`src/rtl/booth_div_pkg.sv`:
```
// booth_pkg: shared definitions for the booth_div sequential divider.
//   DEF_WIDTH    - default operand width W (dividend is 2W bits)
//   state_t      - divider FSM state encoding (2 bits)
//   SAT_POS_MASK - source pattern for the signed saturation constants;
//                  the top slices the upper WIDTH bits (0x7FFF for W=16)
//                  and uses its complement for the negative limit (0x8000).
package booth_pkg;

  localparam int unsigned DEF_WIDTH = 16;

  typedef enum logic [1:0] {
    IDLE  = 2'd0,
    ITER  = 2'd1,
    FIXUP = 2'd2,
    DONE  = 2'd3
  } state_t;

  localparam logic [63:0] SAT_POS_MASK = 64'h7FFF_FFFF_FFFF_FFFF;

endpackage

```
`src/rtl/booth_div_if.sv`:
```
// booth_div_if: start/ready handshake and operand/result bundle of booth_div.
//   start, dividend[2W-1:0], divisor[W-1:0]       requester -> divider
//   quotient, remainder, done, busy,
//   div_by_zero, overflow                         divider -> requester
// Modports: master (requester side), slave (divider side).
interface booth_div_if
  import booth_pkg::*;
#(
  parameter int unsigned WIDTH = DEF_WIDTH
);

  logic                 start;
  logic [2*WIDTH-1:0]   dividend;
  logic [WIDTH-1:0]     divisor;
  logic [WIDTH-1:0]     quotient;
  logic [WIDTH-1:0]     remainder;
  logic                 done;
  logic                 busy;
  logic                 div_by_zero;
  logic                 overflow;

  modport master (
    output start, dividend, divisor,
    input  quotient, remainder, done, busy, div_by_zero, overflow
  );

  modport slave (
    input  start, dividend, divisor,
    output quotient, remainder, done, busy, div_by_zero, overflow
  );

endinterface

```
`src/rtl/booth_div_step.sv`:
```
// div_step: one restoring-division iteration (purely combinational).
//   r_in    - current partial remainder R (always < divisor)
//   q_msb   - MSB of the quotient/dividend shift register, shifted into R
//   divisor - divisor magnitude
//   r_out   - next partial remainder
//   q_bit   - quotient bit produced by this iteration
module div_step
  import booth_pkg::*;
#(
  parameter int unsigned WIDTH = DEF_WIDTH
) (
  input  logic [WIDTH-1:0] r_in,
  input  logic             q_msb,
  input  logic [WIDTH-1:0] divisor,
  output logic [WIDTH-1:0] r_out,
  output logic             q_bit
);

  // The shifted trial needs W+1 bits: R < divisor <= 2^W-1 means 2R+1 can
  // exceed W bits, but after a successful subtract the result fits again.
  logic [WIDTH:0] trial;

  always_comb begin
    trial = {r_in, q_msb};
    q_bit = (trial >= {1'b0, divisor});
    r_out = q_bit ? WIDTH'(trial - {1'b0, divisor}) : trial[WIDTH-1:0];
  end

endmodule

```
`src/rtl/booth_div.sv`:
```
// booth_div: sequential radix-2 restoring divider, 2W-bit dividend by
// W-bit divisor, one quotient bit per clock.
//   clk    - clock, rising edge
//   rst_n  - asynchronous active-low reset
//   bus    - booth_div_if.slave: start/dividend/divisor in;
//            quotient/remainder/done/busy/div_by_zero/overflow out
// Optional feature macro: DIV_SIGNED_EN (two's complement operands,
// truncating division with saturating overflow). Undefined: unsigned only.
module booth_div
  import booth_pkg::*;
#(
  parameter int unsigned WIDTH = DEF_WIDTH
) (
  input  logic          clk,
  input  logic          rst_n,
  booth_div_if.slave    bus
);

  localparam int unsigned CW = $clog2(WIDTH + 1);

  state_t           state_q, state_d;
  logic [WIDTH-1:0] r_q, r_d;
  logic [WIDTH-1:0] q_q, q_d;
  logic [CW-1:0]    cnt_q, cnt_d;
  logic [WIDTH-1:0] dsr_q, dsr_d;
  logic [WIDTH-1:0] lo_q, lo_d;
  logic [WIDTH-1:0] quot_q, quot_d;
  logic [WIDTH-1:0] rem_q, rem_d;
  logic             done_q, done_d;
  logic             busy_q, busy_d;
  logic             dbz_q, dbz_d;
  logic             ovf_q, ovf_d;

  logic [2*WIDTH-1:0] dvd_mag;
  logic [WIDTH-1:0]   dsr_mag;
  logic [WIDTH-1:0]   step_r;
  logic               step_q;

`ifdef DIV_SIGNED_EN
  localparam logic [WIDTH-1:0] SAT_POS = SAT_POS_MASK[63 -: WIDTH];
  localparam logic [WIDTH-1:0] SAT_NEG = ~SAT_POS;

  logic qneg_q, qneg_d;
  logic rneg_q, rneg_d;
  logic dvd_neg, dsr_neg;

  assign dvd_neg = bus.dividend[2*WIDTH-1];
  assign dsr_neg = bus.divisor[WIDTH-1];
  assign dvd_mag = dvd_neg ? -bus.dividend : bus.dividend;
  assign dsr_mag = dsr_neg ? -bus.divisor  : bus.divisor;
`else
  assign dvd_mag = bus.dividend;
  assign dsr_mag = bus.divisor;
`endif

  div_step #(.WIDTH(WIDTH)) u_step (
    .r_in    (r_q),
    .q_msb   (q_q[WIDTH-1]),
    .divisor (dsr_q),
    .r_out   (step_r),
    .q_bit   (step_q)
  );

  always_comb begin
    state_d = state_q;
    r_d     = r_q;
    q_d     = q_q;
    cnt_d   = cnt_q;
    dsr_d   = dsr_q;
    lo_d    = lo_q;
    quot_d  = quot_q;
    rem_d   = rem_q;
    dbz_d   = dbz_q;
    ovf_d   = ovf_q;
    done_d  = 1'b0;
`ifdef DIV_SIGNED_EN
    qneg_d  = qneg_q;
    rneg_d  = rneg_q;
`endif

    case (state_q)
      IDLE: begin
        if (bus.start) begin
          r_d   = dvd_mag[2*WIDTH-1:WIDTH];
          q_d   = dvd_mag[WIDTH-1:0];
          dsr_d = dsr_mag;
          lo_d  = bus.dividend[WIDTH-1:0];
          cnt_d = CW'(WIDTH);
          dbz_d = 1'b0;
          ovf_d = 1'b0;
`ifdef DIV_SIGNED_EN
          qneg_d = dvd_neg ^ dsr_neg;
          rneg_d = dvd_neg;
`endif
          if (dsr_mag == '0) begin
            dbz_d   = 1'b1;
            state_d = FIXUP;
          end else if (dvd_mag[2*WIDTH-1:WIDTH] >= dsr_mag) begin
            // Quotient would not fit in W bits.
            ovf_d   = 1'b1;
            state_d = FIXUP;
          end else begin
            state_d = ITER;
          end
        end
      end

      ITER: begin
        r_d   = step_r;
        q_d   = {q_q[WIDTH-2:0], step_q};
        cnt_d = cnt_q - CW'(1);
        if (cnt_q == CW'(1)) begin
          state_d = FIXUP;
        end
      end

      FIXUP: begin
        done_d  = 1'b1;
        state_d = DONE;
        if (dbz_q) begin
          quot_d = '1;
          rem_d  = lo_q;
        end else if (ovf_q) begin
`ifdef DIV_SIGNED_EN
          quot_d = qneg_q ? SAT_NEG : SAT_POS;
`else
          quot_d = '1;
`endif
          rem_d  = '0;
        end else begin
`ifdef DIV_SIGNED_EN
          // Magnitude quotient may still exceed the signed range even
          // though the unsigned pre-check passed.
          if (qneg_q ? (q_q > SAT_NEG) : (q_q > SAT_POS)) begin
            ovf_d  = 1'b1;
            quot_d = qneg_q ? SAT_NEG : SAT_POS;
            rem_d  = '0;
          end else begin
            quot_d = qneg_q ? -q_q : q_q;
            rem_d  = rneg_q ? -r_q : r_q;
          end
`else
          quot_d = q_q;
          rem_d  = r_q;
`endif
        end
      end

      DONE: begin
        state_d = IDLE;
      end

      default: begin
        state_d = IDLE;
      end
    endcase

    busy_d = (state_d != IDLE);
  end

  always_ff @(posedge clk or negedge rst_n) begin
    if (!rst_n) begin
      state_q <= IDLE;
      r_q     <= '0;
      q_q     <= '0;
      cnt_q   <= '0;
      dsr_q   <= '0;
      lo_q    <= '0;
      quot_q  <= '0;
      rem_q   <= '0;
      done_q  <= 1'b0;
      busy_q  <= 1'b0;
      dbz_q   <= 1'b0;
      ovf_q   <= 1'b0;
`ifdef DIV_SIGNED_EN
      qneg_q  <= 1'b0;
      rneg_q  <= 1'b0;
`endif
    end else begin
      state_q <= state_d;
      r_q     <= r_d;
      q_q     <= q_d;
      cnt_q   <= cnt_d;
      dsr_q   <= dsr_d;
      lo_q    <= lo_d;
      quot_q  <= quot_d;
      rem_q   <= rem_d;
      done_q  <= done_d;
      busy_q  <= busy_d;
      dbz_q   <= dbz_d;
      ovf_q   <= ovf_d;
`ifdef DIV_SIGNED_EN
      qneg_q  <= qneg_d;
      rneg_q  <= rneg_d;
`endif
    end
  end

  assign bus.quotient    = quot_q;
  assign bus.remainder   = rem_q;
  assign bus.done        = done_q;
  assign bus.busy        = busy_q;
  assign bus.div_by_zero = dbz_q;
  assign bus.overflow    = ovf_q;

endmodule
```
`src/flat_wrapper.sv`:
```
// flat-port wrapper written by rule: the top's interface ports become plain ports
module booth_div_flat import booth_pkg::*;
#(
  parameter int unsigned WIDTH = DEF_WIDTH
)
  (clk, rst_n, bus_start, bus_dividend, bus_divisor, bus_quotient, bus_remainder, bus_done, bus_busy, bus_div_by_zero, bus_overflow);
  booth_div_if #(.WIDTH(WIDTH)) bus_i ();
  input  logic clk;
  input  logic rst_n;
  input wire logic [$bits(bus_i.start)-1:0] bus_start;
  input wire logic [$bits(bus_i.dividend)-1:0] bus_dividend;
  input wire logic [$bits(bus_i.divisor)-1:0] bus_divisor;
  output wire logic [$bits(bus_i.quotient)-1:0] bus_quotient;
  output wire logic [$bits(bus_i.remainder)-1:0] bus_remainder;
  output wire logic [$bits(bus_i.done)-1:0] bus_done;
  output wire logic [$bits(bus_i.busy)-1:0] bus_busy;
  output wire logic [$bits(bus_i.div_by_zero)-1:0] bus_div_by_zero;
  output wire logic [$bits(bus_i.overflow)-1:0] bus_overflow;
  assign bus_i.start = bus_start;
  assign bus_i.dividend = bus_dividend;
  assign bus_i.divisor = bus_divisor;
  assign bus_quotient = bus_i.quotient;
  assign bus_remainder = bus_i.remainder;
  assign bus_done = bus_i.done;
  assign bus_busy = bus_i.busy;
  assign bus_div_by_zero = bus_i.div_by_zero;
  assign bus_overflow = bus_i.overflow;
  booth_div #(.WIDTH(WIDTH)) u_core (.clk(clk), .rst_n(rst_n), .bus(bus_i));
endmodule
```
`config.mk`:
```
export PLATFORM = asap7
export DESIGN_NAME = booth_div_flat
export DESIGN_NICKNAME = d
export VERILOG_FILES = /design/src/rtl/booth_div_pkg.sv /design/src/rtl/booth_div_if.sv /design/src/rtl/booth_div_step.sv /design/src/rtl/booth_div.sv /design/src/flat_wrapper.sv
export SDC_FILE = /design/constraint.sdc
export NUM_CORES = 1
export LEC_CHECK = 0
export ABC_AREA = 1
export BUFFER_PORTS_ARGS = -buffer_cell BUFx2_ASAP7_75t_R
export CAP_MARGIN = 20
export CORE_MARGIN = 2.5
export CORE_UTILIZATION = 25
export CORNER = TC
export DETAILED_ROUTE_END_ITERATION = 7
export PLACE_DENSITY = 0.52
export SLEW_MARGIN = 10
export SYNTH_ARGS = -nofsm -noshare
export SYNTH_HDL_FRONTEND = slang
export SYNTH_SLANG_ARGS = --single-unit
```
`constraint.sdc`:
```
# times in ps, capacitances in fF
create_clock -name clk -period 776 [get_ports clk]
set_clock_uncertainty 10 [all_clocks]
set_input_delay 38.8 -clock clk [delete_from_list [all_inputs] [get_ports clk]]
set_output_delay 38.8 -clock clk [all_outputs]
set_load 0.5 [all_outputs]
```
-- After elaboration in Yosys (flattened, before gate mapping)
Cells that the tools add are included.
- register bits after elaboration: 107
- output and inout port bits: 36
- add/sub/neg operators: 2
- muxes and demuxes: 20
- reductions and logical operators: 6
- order comparisons: 2
- equal/unequal tests: 5
- operators with widths (cell ; number):
    2-to-1 mux 16 bit ; 7
    case mux 16 bit (2 select lines) ; 2
    >= comparator 17 x 16 -> 1 bit ; 1
    >= comparator 16 bit ; 1
    logical NOT 16 bit ; 1
    subtractor 16 bit ; 1
    case mux 5 bit (2 select lines) ; 1
    2-to-1 mux 2 bit ; 4
    case mux 2 bit (4 select lines) ; 1
    equality test 5 x 1 -> 1 bit, second input constant ; 1
    2-to-1 mux 5 bit ; 1
    subtractor 5 x 1 -> 5 bit, second input constant ; 1
    equality test 2 bit, second input constant ; 2
    2-to-1 mux 1 bit ; 4
    AND reduction 2 bit ; 2
    nonzero test 2 bit ; 2
    equality test 2 x 1 -> 1 bit, second input constant ; 1
    logical NOT 2 bit ; 1
    inequality test 2 bit, second input constant ; 1

-- Depth between registers and ports, before layout
Gate-level depths: netlist of the first run.
- depth in word-level cells: 6
- mapped depth: 13
- depth with buffers taken out: 12

-- Cells and area by module
Synthesis of the first run repeated with hierarchy kept, for this count alone.
- cell total of the unflattened synthesis: 833
- area, all modules: 109.233 um^2
- modules (own cells, without submodules) (module ; instances ; cells each ; area each (um^2)):
    booth_div ; 1 ; 568 ; 81.473
    div_step ; 1 ; 265 ; 27.760

-- Worst setup path after synthesis of the first run
OpenSTA, ideal clock, no wires.
- path type: flip-flop to flip-flop
- from: register u_core.dsr_q[10]
- to: register u_core.r_q[10]
- library setup time: 23.1 ps
- stages on the path, launching flop included: 12
- data arrival time: 325.2 ps
- setup slack: 417.8 ps
- path through: DFFASRHQNx1 XNOR2x2 NAND2x2 NOR2x2 NAND2x2 INVx3 AOI21x1 NAND2x2 INVx5 BUFx12f NOR2x1 OAI21x1
- longest elaborated chain between the ends: 3
- elaborated cells between the ends (all ways): 4
- those cells by class: add/sub (1); order compare (1); mux (2)
- ends and longest elaborated chain (item ; RTL line ; text):
    from (decl) ; booth_div.sv:25 ; logic [WIDTH-1:0] dsr_q, dsr_d;
    from (signal assigned) ; booth_div.sv:184 ; dsr_q <= dsr_d;
    subtractor 16 bit or >= comparator 17 x 16 -> 1 bit (tied branches) ; booth_div_step.sv:26, booth_div_step.sv:25 ;
    2-to-1 mux 16 bit * ; booth_div_step.sv:26 ; r_out = q_bit ? WIDTH'(trial - {1'b0, divisor}) : trial[WIDTH-1:0];
    case mux 16 bit (2 select lines) * ; booth_div.sv:81 ; case (state_q)
    to (signal assigned) ; booth_div.sv:181 ; r_q <= r_d;
    to (decl) ; booth_div.sv:22 ; logic [WIDTH-1:0] r_q, r_d;
Mark *: on every way between the ends. The rest lies on a longest branch, timed or not.
A chain may end at the register's enable or synchronous reset.

-- Final worst setup path of the first run
- from: register u_core.state_q[1]
- to: register u_core.r_q[8]
- longest elaborated chain between the ends: 3
- elaborated cells between the ends (all ways): 6
- those cells by class: eq/ne (2); mux (1); reduce/logical (3)
- ends and longest elaborated chain (item ; RTL line ; text):
    from (decl) ; booth_div.sv:21 ; state_t state_q, state_d;
    from (signal assigned) ; booth_div.sv:180 ; state_q <= state_d;
    equality test 2 x 1 -> 1 bit or logical NOT 2 bit (tied branches) ; booth_div.sv:81 ;
    nonzero test 2 bit (no line) or inequality test 2 bit (tied branches) ; -- ;
    AND reduction 2 bit (no line) ; -- ;
Several ways; a longest one is shown, not always the timed one.

==> results of run 1 <==
==> power by group through the flow <==
stage	sequential (mW)	clock, mW	combinational [mW]
5_1_grt	0.364	0.0967	0.846
3_5_place_dp	0.364	0	0.799
2_1_floorplan	0.344	0	0.709
3_3_place_gp	0.364	0	0.797
6_report	0.358	0.0908	0.802
4_1_cts	0.358	0.0922	0.808
==> kinds of logic after synthesis <==
family,Yosys count
and+or+nand+nor,212
other,1
buffers and inverters,169
DFF,107
xor gates and xnor gates,44
AOI/OAI and AO/OA,233
adders and majority gates,6
==> worst max-delay path by stage <==
| stage | slack, ps | endpoint | depth (start not counted) | start |
|---|---|---|---|---|
| finish | 322 | u_core.r_q[8]$_DFFE_PN0P_ | 7 | u_core.state_q[1]$_DFF_PN0_ |
| global route | 305 | u_core.r_q[8]$_DFFE_PN0P_ | 7 | u_core.state_q[1]$_DFF_PN0_ |
| CTS | 324 | u_core.r_q[8]$_DFFE_PN0P_ | 7 | u_core.state_q[1]$_DFF_PN0_ |
| detailed placement | 330 | u_core.r_q[7]$_DFFE_PN0P_ | 7 | u_core.state_q[1]$_DFF_PN0_ |
| global placement | 340 | u_core.r_q[8]$_DFFE_PN0P_ | 7 | u_core.state_q[1]$_DFF_PN0_ |
| floorplan | 418 | u_core.r_q[10]$_DFFE_PN0P_ | 11 | u_core.dsr_q[10]$_DFFE_PN0P_ |
==> metrics by stage <==
step / setup slack, ps / instance area, sq um / std cells
after CTS: 324 / 123 / 1174
after floorplan: 418 / 108 / 878
after detailed placement: 330 / 116 / 1085
after global placement: 340 / 116 / 1085
final: 322 / 123 / 1174
after global routing: 305 / 123 / 1174
==> metal layers <==
layer / track usage (%) / vias to the layer above / wire length [microns]
M1: - / 2887 / -
M2: 11.6 / 4267 / 1130
M3: 9.99 / 292 / 1300
M4: 1.01 / 69 / 150
M5: 1.60 / 0 / 101
M6: 0 / 0 / 0
M7: 0 / - / 0
==> what timing repair did <==
item                                    in CTS  in global routing
endpoints found under the setup margin       0                  0
hold endpoints to repair                    85                  0
hold buffers                                74                  0
==> cell type report <==
cell class / instances / area share [%]
Sequential cell: 107 / 32.9
Multi-Input combinational cell: 495 / 43.6
Tap cell: 148 / 3.50
Inverter: 138 / 4.98
Timing Repair Buffer: 164 / 9.79
Clock inverter: 5 / 0.602
Clock buffer: 10 / 0.909
Tie cell: 107 / 3.79
==> registers in the layout (all words and copies together), names as in the netlist, 2 cells and up <==
name,flops
u_core.dsr_q,16
u_core.lo_q,16
u_core.bus.quotient,16
u_core.bus.remainder,16
u_core.r_q,16
u_core.q_q,16
u_core.state_q,2
u_core.cnt_q,5
==> cells in the final DEF (no fill, tap or decap), drive strengths merged <==
cell type and instances:
OR5 1, OA211 15, MAJ 5, OA22 14, XNOR2 19, NOR2 84, TIEHI 107, AO22 8
INV 142, NAND3 1, CKINVDC 1, XOR2 25, NAND2 70, AO21 64, AND4 2, OA21 33
OR4 3, AO221 1, OR3 5, AND3 23, OAI21 38, BUF 174, DFFASRHQN 107, AOI21 35
NOR3 3, AO32 1, AND2 4, AND5 1, AOI22 24, FA 1, OR2 15
==> worst max-delay path: cells and delay by family (launching register included) <==
family / cells / cell delay [ps]
buffers and inverters: 3 / 195
AND/OR/NAND/NOR: 1 / 11
AO/OA/AOI/OAI: 3 / 128
flip-flops: 1 / 79
==> impl_metrics.env, run 1 <==
export IMPL_n_antenna_cell=0
export IMPL_drive_gt1_share_pct=31.6
export IMPL_num_rows=74
export IMPL_slowest_stage="INVx1"
export IMPL_maxCapViolations=0
export IMPL_fin_crit_sh_pct=58.6
export IMPL_clock_latency_ps=71
export IMPL_ys_top_cells_by_area="DFFASRHQNx1 39%, NOR2x1 6.7%, INVx1 5.7%, NAND2x1 5.4%, AO21x1 5.3%"
export IMPL_p_switching_mw=0.576
export IMPL_final_nets=1074
export IMPL_worst_setup_path_end_kind="flop"
export IMPL_synth_most_common_cell="INVx1"
export IMPL_internal_power_mw=0.673
export IMPL_synthCells=772
export IMPL_grt_pass1_wl_microns=4020
export IMPL_fin_crit_ps=454
export IMPL_r2r_cells=7
export IMPL_clkTransAtPathRegs_ps=32
export IMPL_mappedNetlistArea_sq_um=103
export IMPL_drc=0
export IMPL_gp_congestion=0.530
export IMPL_die_area_sq_um=641
export IMPL_startpoint_type="flop"
export IMPL_grt_pass1_vias=6969
export IMPL_hold_end="u_core.q_q[0]$_DFFE_PN0P_"
export IMPL_drtAntennaViolNets=0
export IMPL_rrSetupSlack_ps=322
export IMPL_wirelength_microns=2680
export IMPL_placement_io_buffers=86
export IMPL_drt_iter0_markers=135
export IMPL_critPathMaxStageDelay_ps=135
export IMPL_power_density_nw_per_um2=10100
export IMPL_fill_cells=1937
export IMPL_vdd_drop_max_v=0.00276
export IMPL_cts_buffers=9
export IMPL_synth_compound_area_share_pct=25.3
export IMPL_rsz0062_at_grt="no"
export IMPL_cts_buffer_depth=2
export IMPL_max_freq_mhz=2200
export IMPL_hold_violations=0
export IMPL_outcome="completed"
export IMPL_hold_depth=3
export IMPL_synth_comb_area_leader="compound AO/OA/AOI/OAI gates"
export IMPL_swShare_pct=46.1
export IMPL_async_flop_share_pct=100
export IMPL_die_w_microns=25.3
export IMPL_slew_viol_final=0
export IMPL_synth_commonest_cells="135 x INVx1, 107 x DFFASRHQNx1, 79 x NOR2x1, 64 x NAND2x1, 63 x AO21x1"
export IMPL_p_total_mw=1.25
export IMPL_ctsResizeCount=0
export IMPL_synth_xor_area_share_pct=6.86
export IMPL_relSlewSlack_pct=17.5
export IMPL_via_count=7515
export IMPL_p_comb_share_pct=64.1
export IMPL_holdWs_ps=6.96
export IMPL_critPathMaxFanout=25
export IMPL_core_sq_um=405
export IMPL_cts_tree="built"
export IMPL_power_frac_seq_pct=28.6
export IMPL_cellLeakagePower_nw=78.7
export IMPL_dp_hpwl_microns=2090
export IMPL_multiInputGateArea_sq_um=53.8
export IMPL_syn_to_final_growth_pct=19.6
export IMPL_via_per_inst=6.40
export IMPL_grt_max_degree=73
export IMPL_path_cells="INVx1, NOR2x1, BUFx3, AO21x1, INVx1, AO22x1, AO21x1"
export IMPL_synthSimpleGateAreaFrac_pct=19.1
export IMPL_crit_type="flop to flop"
export IMPL_tns_ps=0
export IMPL_yosysTopAreaCell="DFFASRHQNx1"
export IMPL_synth_ff_type="DFFASRHQNx1"
export IMPL_synth_cell_type_count=40
export IMPL_r2r_start="u_core.state_q[1]$_DFF_PN0_"
export IMPL_utilization_pct=30.5
export IMPL_die_y_microns=25.3
export IMPL_grt_use_total_pct=4.98
export IMPL_clkPwrFrac_pct=7.3
export IMPL_cp_arrival_ps=496
export IMPL_boundaryPins=87
export IMPL_ys_seq_elements=107
export IMPL_yosys_warnings=1
export IMPL_initial_core_util_pct=25.5
export IMPL_worstMarginPinSlew_ps=264
export IMPL_r2r_end="u_core.r_q[8]$_DFFE_PN0P_"
export IMPL_hold_class="primary input to flop"
export IMPL_min_from="bus_dividend[0]"
export IMPL_ctsHtreeMaxLevel=3
export IMPL_cp_required_ps=818
export IMPL_synth_seq_area_share_pct=39.3
export IMPL_synthAdderAreaFrac_pct=0.833
export IMPL_grt_overflow=0
export IMPL_synth_avg_cell_area_sq_um=0.134
export IMPL_seq_area_sq_um=40.6
export IMPL_cts_root_buffer="BUFx4"
export IMPL_postCtsSetupRepairBufs=0
export IMPL_wire_per_inst_microns=2.28
export IMPL_synth_top_area_share_pct=39.3
export IMPL_setup_violations=0
export IMPL_cts_sinks=107
export IMPL_firstDrtPassIters=3
Note: power is estimated with default switching activity, not from simulation.
==> run 2, diff against run 1 <==
==> constraint.sdc (replaced) <==
# times in ps, capacitances in fF
create_clock -name clk -period 460 [get_ports clk]
set_clock_uncertainty 10 [all_clocks]
set_input_delay 23 -clock clk [delete_from_list [all_inputs] [get_ports clk]]
set_output_delay 23 -clock clk [all_outputs]
set_load 0.5 [all_outputs]
==> run 2 against run 1 <==
Against the previous run:
- final area rose by 3.6%
- non-clock buffer count rose by 54
- global-route usage rose by 0.10 points
- power rose by 73%
- combinational power rose by 75%
- largest cell class unchanged
==> impl_metrics.env, run 2 (synthesis gave the netlist of run 1 again) <==
export IMPL_vdd_drop_max_v=0.00404
export IMPL_outcome="completed"
export IMPL_critPathMaxFanout=15
export IMPL_r2r_end="u_core.r_q[10]$_DFFE_PN0P_"
export IMPL_num_rows=74
export IMPL_cts_root_buffer="BUFx4"
export IMPL_dr_wl_m3_microns=1340
export IMPL_holdWs_ps=3.28
export IMPL_firstDrtPassIters=4
export IMPL_worst_setup_path_end_kind="flop"
export IMPL_via_per_inst=6.34
export IMPL_grt_overflow=0
export IMPL_grt_use_total_pct=5.08
export IMPL_layout_cells_non_filler=1229
export IMPL_critPathMaxStageDelay_ps=89
export IMPL_setup_ws_ps=62.1
export IMPL_clock_latency_ps=70
export IMPL_rrSetupSlack_ps=62
export IMPL_drtAntennaViolNets=0
export IMPL_placed_cells=1093
export IMPL_tns_ps=0
export IMPL_syn_to_final_growth_pct=23.9
export IMPL_die_y_microns=25.3
export IMPL_grt_max_degree=72
export IMPL_placement_io_buffers=86
export IMPL_initial_core_util_pct=25.5
export IMPL_via_count=7792
export IMPL_rsz0062_at_grt="no"
export IMPL_utilization_pct=31.6
export IMPL_maxCapViolations=0
export IMPL_die_area_sq_um=641
export IMPL_path_delay_family="simple AND/OR/NAND/NOR gates"
export IMPL_ctsHtreeMaxLevel=3
export IMPL_core_sq_um=405
export IMPL_drive_gt1_share_pct=35.1
export IMPL_relSlewSlack_pct=23.7
export IMPL_wirelength_m2_microns=1120
export IMPL_worstMarginPinSlew_ps=244
export IMPL_setup_violations=0
export IMPL_dp_hpwl_microns=2110
export IMPL_cts_tree="built"
export IMPL_crit_type="flop to flop"
export IMPL_cp_arrival_ps=439
export IMPL_hold_end="u_core.r_q[8]$_DFFE_PN0P_"
export IMPL_startpoint_type="flop"
export IMPL_wirelength_microns=2720
export IMPL_wire_per_inst_microns=2.21
export IMPL_slowest_stage="DFFASRHQNx1"
export IMPL_path_cells="XNOR2x1, NAND2x1, INVx1, NAND2x2, OAI21x1, AOI21x1, NAND2x2, INVx5, NOR2x1, OAI21x1"
export IMPL_drc=0
export IMPL_cellLeakagePower_nw=83.4
export IMPL_hold_class="primary input to flop"
export IMPL_grt_pass1_wl_microns=4120
export IMPL_die_w_microns=25.3
export IMPL_dr_wl_m4_microns=163
export IMPL_fill_cells=1982
export IMPL_grt_pass1_vias=7280
export IMPL_power_density_nw_per_um2=16900
export IMPL_slew_viol_final=0
export IMPL_p_total_mw=2.16
export IMPL_postCtsSetupRepairBufs=0
export IMPL_r2r_cells=10
export IMPL_fin_crit_ps=398
export IMPL_most_common_layout_cells="206 x BUFx2, 135 x INVx1, 107 x DFFASRHQNx1, 107 x TIEHIx1, 79 x NOR2x1"
export IMPL_cts_buffers=9
export IMPL_final_nets=1128
export IMPL_hold_violations=0
export IMPL_r2r_start="u_core.dsr_q[6]$_DFFE_PN0P_"
export IMPL_gp_congestion=0.557
export IMPL_n_antenna_cell=0
export IMPL_final_common_cell="BUFx2"
export IMPL_cts_sinks=107
export IMPL_pre_cts_ws_ps=70.1
export IMPL_min_from="bus_dividend[24]"
export IMPL_cp_required_ps=501
export IMPL_drt_iter0_markers=151
export IMPL_fin_crit_sh_pct=86.5
export IMPL_max_freq_mhz=2510
export IMPL_fin_area_sq_um=128
export IMPL_crit_buf_inv=2
export IMPL_cts_buffer_depth=2
export IMPL_place_area_sq_um=117
export IMPL_clkTransAtPathRegs_ps=33
export IMPL_startpoint="u_core.dsr_q[6]$_DFFE_PN0P_"
export IMPL_boundaryPins=87
export IMPL_hold_depth=4
==> run 2: cell types whose count changed in the layout (fill, tap and decap cells not counted), sizes merged <==
cell	delta
BUF	+55
CKINVDC	+1
INV	-1
==> run 2: where the power goes <==
part	switching, mW	internal [mW]	total, mW
sequential	0.131	0.466	0.597
clock	0.102	0.0527	0.155
combinational	0.753	0.651	1.40
total	0.986	1.17	2.16
==> run 2: layout make-up <==
type	instances	area, sq um	area share, %
timing repair buffer	218	16.3	12.7
tap	148	4.32	3.37
clock inverter	5	0.977	0.764
tie	107	4.68	3.66
clock buffer	11	1.17	0.912
sequential	107	40.6	31.7
inverter	138	6.15	4.81
multi-input combinational	495	53.8	42.1
==> run 2: repair_timing <==
item | in CTS | in global routing
resized for setup | 0 | 0
hold buffers | 118 | 2
hold endpoints to repair | 118 | 2
==> run 2: how the worst max path moves through the flow <==
stage | endpoint | depth (start not counted)
global placement | u_core.r_q[9]$_DFFE_PN0P_ | 10
CTS | u_core.r_q[10]$_DFFE_PN0P_ | 10
global route | u_core.r_q[10]$_DFFE_PN0P_ | 10
floorplan | u_core.r_q[10]$_DFFE_PN0P_ | 11
finish | u_core.r_q[10]$_DFFE_PN0P_ | 10
detailed placement | u_core.r_q[10]$_DFFE_PN0P_ | 10
==> run 2: tightest hold or removal path: cells and delay by family <==
kind                   cells  cell delay [ps]
buffers and inverters      2               36
AO/OA/AOI/OAI              2               42
==> run 2: layer usage <==
metal | GRT usage (%) | vias up | part of all wire (%)
M1 | - | 2995 | -
M2 | 12.0 | 4385 | 41
M3 | 10.3 | 339 | 49
M4 | 0.927 | 69 | 6.0
M5 | 1.46 | 2 | 3.7
M6 | 0 | 2 | 0
M7 | 0 | - | 0
==> run 3, diff against run 2 <==
--- a/config.mk
+++ b/config.mk
@@ -8,12 +8,16 @@
 export ABC_AREA = 1
 export BUFFER_PORTS_ARGS = -buffer_cell BUFx2_ASAP7_75t_R
 export CAP_MARGIN = 20
+export CELL_PAD_IN_SITES_DETAIL_PLACEMENT = 1
+export CELL_PAD_IN_SITES_GLOBAL_PLACEMENT = 2
 export CORE_MARGIN = 2.5
 export CORE_UTILIZATION = 25
 export CORNER = TC
 export DETAILED_ROUTE_END_ITERATION = 7
-export PLACE_DENSITY = 0.52
+export PLACE_DENSITY = 0.66
 export SLEW_MARGIN = 10
 export SYNTH_ARGS = -nofsm -noshare
 export SYNTH_HDL_FRONTEND = slang
+export SYNTH_HIERARCHICAL = 1
+export SYNTH_MINIMUM_KEEP_SIZE = 0
 export SYNTH_SLANG_ARGS = --single-unit
==> run 3 against run 2 <==
Against the previous run:
- worst setup slack worse by 31 ps
- combinational power up 6%
- sequential cell count stayed put
- first-iteration DRC count rose by 4.6%
- maximum frequency is 7.1% lower
- final area increased by 5.1%
- hold slack worse by 0.11 ps
- sequential power decreased by 5.0%
- non-clock buffer count rose by 16
- critical path depth is 3 higher
- global-route usage grew 0.32 points
- critical endpoint is now u_core/r_q[1]$_DFFE_PN0P_
- largest cell class unchanged
==> impl_metrics.env, run 3 <==
export IMPL_outcome="completed"
export IMPL_core_sq_um=428
export IMPL_hold_violations=0
export IMPL_wire_per_inst_microns=2.31
export IMPL_slew_viol_final=0
export IMPL_ctsResizeCount=0
export IMPL_synth_most_common_cell="INVx1"
export IMPL_synthAdderAreaFrac_pct=0.187
export IMPL_grt_overflow=0
export IMPL_critPathMaxFanout=15
export IMPL_holdWs_ps=3.18
export IMPL_cp_required_ps=505
export IMPL_die_area_sq_um=671
export IMPL_grt_max_degree=41
export IMPL_die_w_microns=25.9
export IMPL_wirelength_m2_microns=1370
export IMPL_drt_iter0_markers=158
export IMPL_dp_hpwl_microns=2340
export IMPL_power_density_nw_per_um2=16400
export IMPL_final_nets=1196
export IMPL_cts_buffers=9
export IMPL_synth_xor_area_share_pct=6.70
export IMPL_synthCells=833
export IMPL_synth_comb_area_leader="compound AO/OA/AOI/OAI gates"
export IMPL_synth_top_area_share_pct=37.1
export IMPL_p_comb_share_pct=67.0
export IMPL_boundaryPins=87
export IMPL_maxCapViolations=0
export IMPL_max_freq_mhz=2330
export IMPL_cts_root_buffer="BUFx4"
export IMPL_mappedNetlistArea_sq_um=109
export IMPL_cellLeakagePower_nw=86.1
export IMPL_synthSimpleGateAreaFrac_pct=22.0
export IMPL_hold_class="primary input to flop"
export IMPL_final_common_cell="BUFx2"
export IMPL_power_frac_seq_pct=25.7
export IMPL_rsz0062_at_grt="no"
export IMPL_dr_wl_m3_microns=1360
export IMPL_cts_sinks=107
export IMPL_dr_wl_m4_microns=184
export IMPL_grt_pass1_vias=7964
export IMPL_p_switching_mw=1.02
export IMPL_vdd_drop_max_v=0.00311
export IMPL_fill_cells=2493
export IMPL_grt_use_total_pct=5.40
export IMPL_utilization_pct=31.4
export IMPL_clock_latency_ps=73
export IMPL_clkTransAtPathRegs_ps=35
export IMPL_synth_cell_type_count=37
export IMPL_most_common_layout_cells="211 x BUFx2, 165 x INVx1, 107 x DFFASRHQNx1, 107 x TIEHIx1, 79 x NOR2x1"
export IMPL_fin_area_sq_um=134
export IMPL_cp_arrival_ps=473
export IMPL_firstDrtPassIters=4
export IMPL_fin_crit_ps=428
export IMPL_ctsHtreeMaxLevel=3
export IMPL_wirelength_microns=3000
export IMPL_syn_to_final_growth_pct=23.1
export IMPL_async_flop_share_pct=100
export IMPL_worst_setup_path_end_kind="flop"
export IMPL_via_per_inst=6.36
export IMPL_gp_congestion=0.540
export IMPL_drc=0
export IMPL_ys_seq_elements=107
export IMPL_ys_top_cells_by_area="DFFASRHQNx1 37%, INVx1 6.6%, NOR2x1 6.3%, AOI21x1 5.8%, NAND2x1 5.2%"
export IMPL_initial_core_util_pct=25.5
export IMPL_worstMarginPinSlew_ps=219
export IMPL_crit_type="flop to flop"
export IMPL_via_count=8277
export IMPL_relSlewSlack_pct=31.6
export IMPL_placement_io_buffers=86
export IMPL_drtAntennaViolNets=0
export IMPL_cts_tree="built"
export IMPL_synth_compound_area_share_pct=23.0
export IMPL_synth_ff_type="DFFASRHQNx1"
export IMPL_cts_hold_buf=126
export IMPL_synth_seq_area_share_pct=37.1
export IMPL_drive_gt1_share_pct=31.2
export IMPL_place_area_sq_um=123
export IMPL_postCtsSetupRepairBufs=0
export IMPL_startpoint_type="flop"
export IMPL_clkPwrFrac_pct=7.3
export IMPL_p_total_mw=2.21
export IMPL_cts_buffer_depth=2
export IMPL_num_rows=76
export IMPL_tns_ps=0
export IMPL_die_y_microns=25.9
export IMPL_internal_power_mw=1.19
export IMPL_n_antenna_cell=0
export IMPL_synth_avg_cell_area_sq_um=0.131
export IMPL_yosys_warnings=34
export IMPL_synth_commonest_cells="165 x INVx1, 107 x DFFASRHQNx1, 79 x NOR2x1, 65 x NAND2x1, 54 x AOI21x1"
export IMPL_swShare_pct=46.1
export IMPL_yosysTopAreaCell="DFFASRHQNx1"
export IMPL_setup_violations=0
export IMPL_grt_pass1_wl_microns=4580
export IMPL_fin_crit_sh_pct=93.1
-- run 3: cell count changes after synthesis, moves of 15 or more --
| cell | previous run | this run |
|---|---|---|
| INVx1 | 135 | 165 |
| AO221x1 | 0 | 21 |
| NAND3x1 | 0 | 20 |
| OR3x1 | 5 | 20 |
| AOI21x1 | 35 | 54 |
| OA21x2 | 33 | 3 |
-- run 3: critical path, stage by stage, from the launching register on --
cell	delay, ps
DFFASRHQNx1	66
INVx1	40
XOR2x2	36
NOR2x1	19
AO21x1	30
INVx2	14
OAI21x1	30
INVx3	42
NAND2x2	33
NAND2x1	15
NAND2x1	12
AO32x1	25
AO21x1	17
BUFx2	18
-- run 3: cells by family (layout without fill, tap and decap cells) --
logic type / Yosys count / in the layout
AO/OA/AOI/OAI: 218 / 218
AND/OR/NAND/NOR: 238 / 238
adder cells (fa/ha/maj): 1 / 1
other: 1 / 107
flip-flops: 107 / 107
buffers and inverters: 223 / 433
XOR/XNOR: 45 / 45
-- run 3: final cells by class --
class,instances,area (sq um),area share (%)
Timing Repair Buffer,234,17.7,13.2
Clock inverter,5,0.729,0.542
Inverter,183,8.34,6.20
Sequential cell,107,40.6,30.2
Multi-Input combinational cell,502,56.7,42.2
Tie cell,107,4.68,3.48
Tap cell,152,4.43,3.30
Clock buffer,11,1.27,0.943
-- run 3: metrics by stage --
stage	instances	setup slack [ps]
6_report	1301	31.5
5_1_grt	1301	16.9
4_1_cts	1301	33.5
3_5_place_dp	1159	49.8
3_3_place_gp	1159	50.8
2_1_floorplan	939	85.8
-- run 3: path summary, 6_finish.rpt --
kind                                             from  depth (start not counted)                                  end  slack [ps]
setup / recovery           u_core/r_q[11]$_DFFE_PN0P_                         13            u_core/r_q[1]$_DFFE_PN0P_          32
hold / removal                       bus_dividend[31]                          4           u_core/r_q[15]$_DFFE_PN0P_           3
setup reg to reg           u_core/r_q[11]$_DFFE_PN0P_                         13            u_core/r_q[1]$_DFFE_PN0P_          32
hold reg to reg            u_core/q_q[14]$_DFFE_PN0P_                          1  u_core/bus.quotient[14]$_DFFE_PN0P_          45
max in group asynchronous                       rst_n                          5           u_core/lo_q[0]$_DFFE_PN0P_         351
min in group asynchronous                       rst_n                          5           u_core/r_q[10]$_DFFE_PN0P_           4
-- run 3: routing by layer --
metal | part of all wire, % | vias to the layer above | GRT usage (%)
M1 | - | 3164 | -
M2 | 46 | 4800 | 13.1
M3 | 45 | 265 | 10.2
M4 | 6.1 | 48 | 1.67
M5 | 2.8 | 0 | 1.40
M6 | 0 | 0 | 0
M7 | 0 | - | 0
-- run 3: power by group through the flow --
stage / clock (mW) / sequential, mW / combinational (mW)
after floorplan: 0 / 0.559 / 1.23
after global placement: 0 / 0.576 / 1.42
after detailed placement: 0 / 0.577 / 1.42
after CTS: 0.164 / 0.568 / 1.49
after global routing: 0.173 / 0.576 / 1.57
final: 0.161 / 0.567 / 1.48
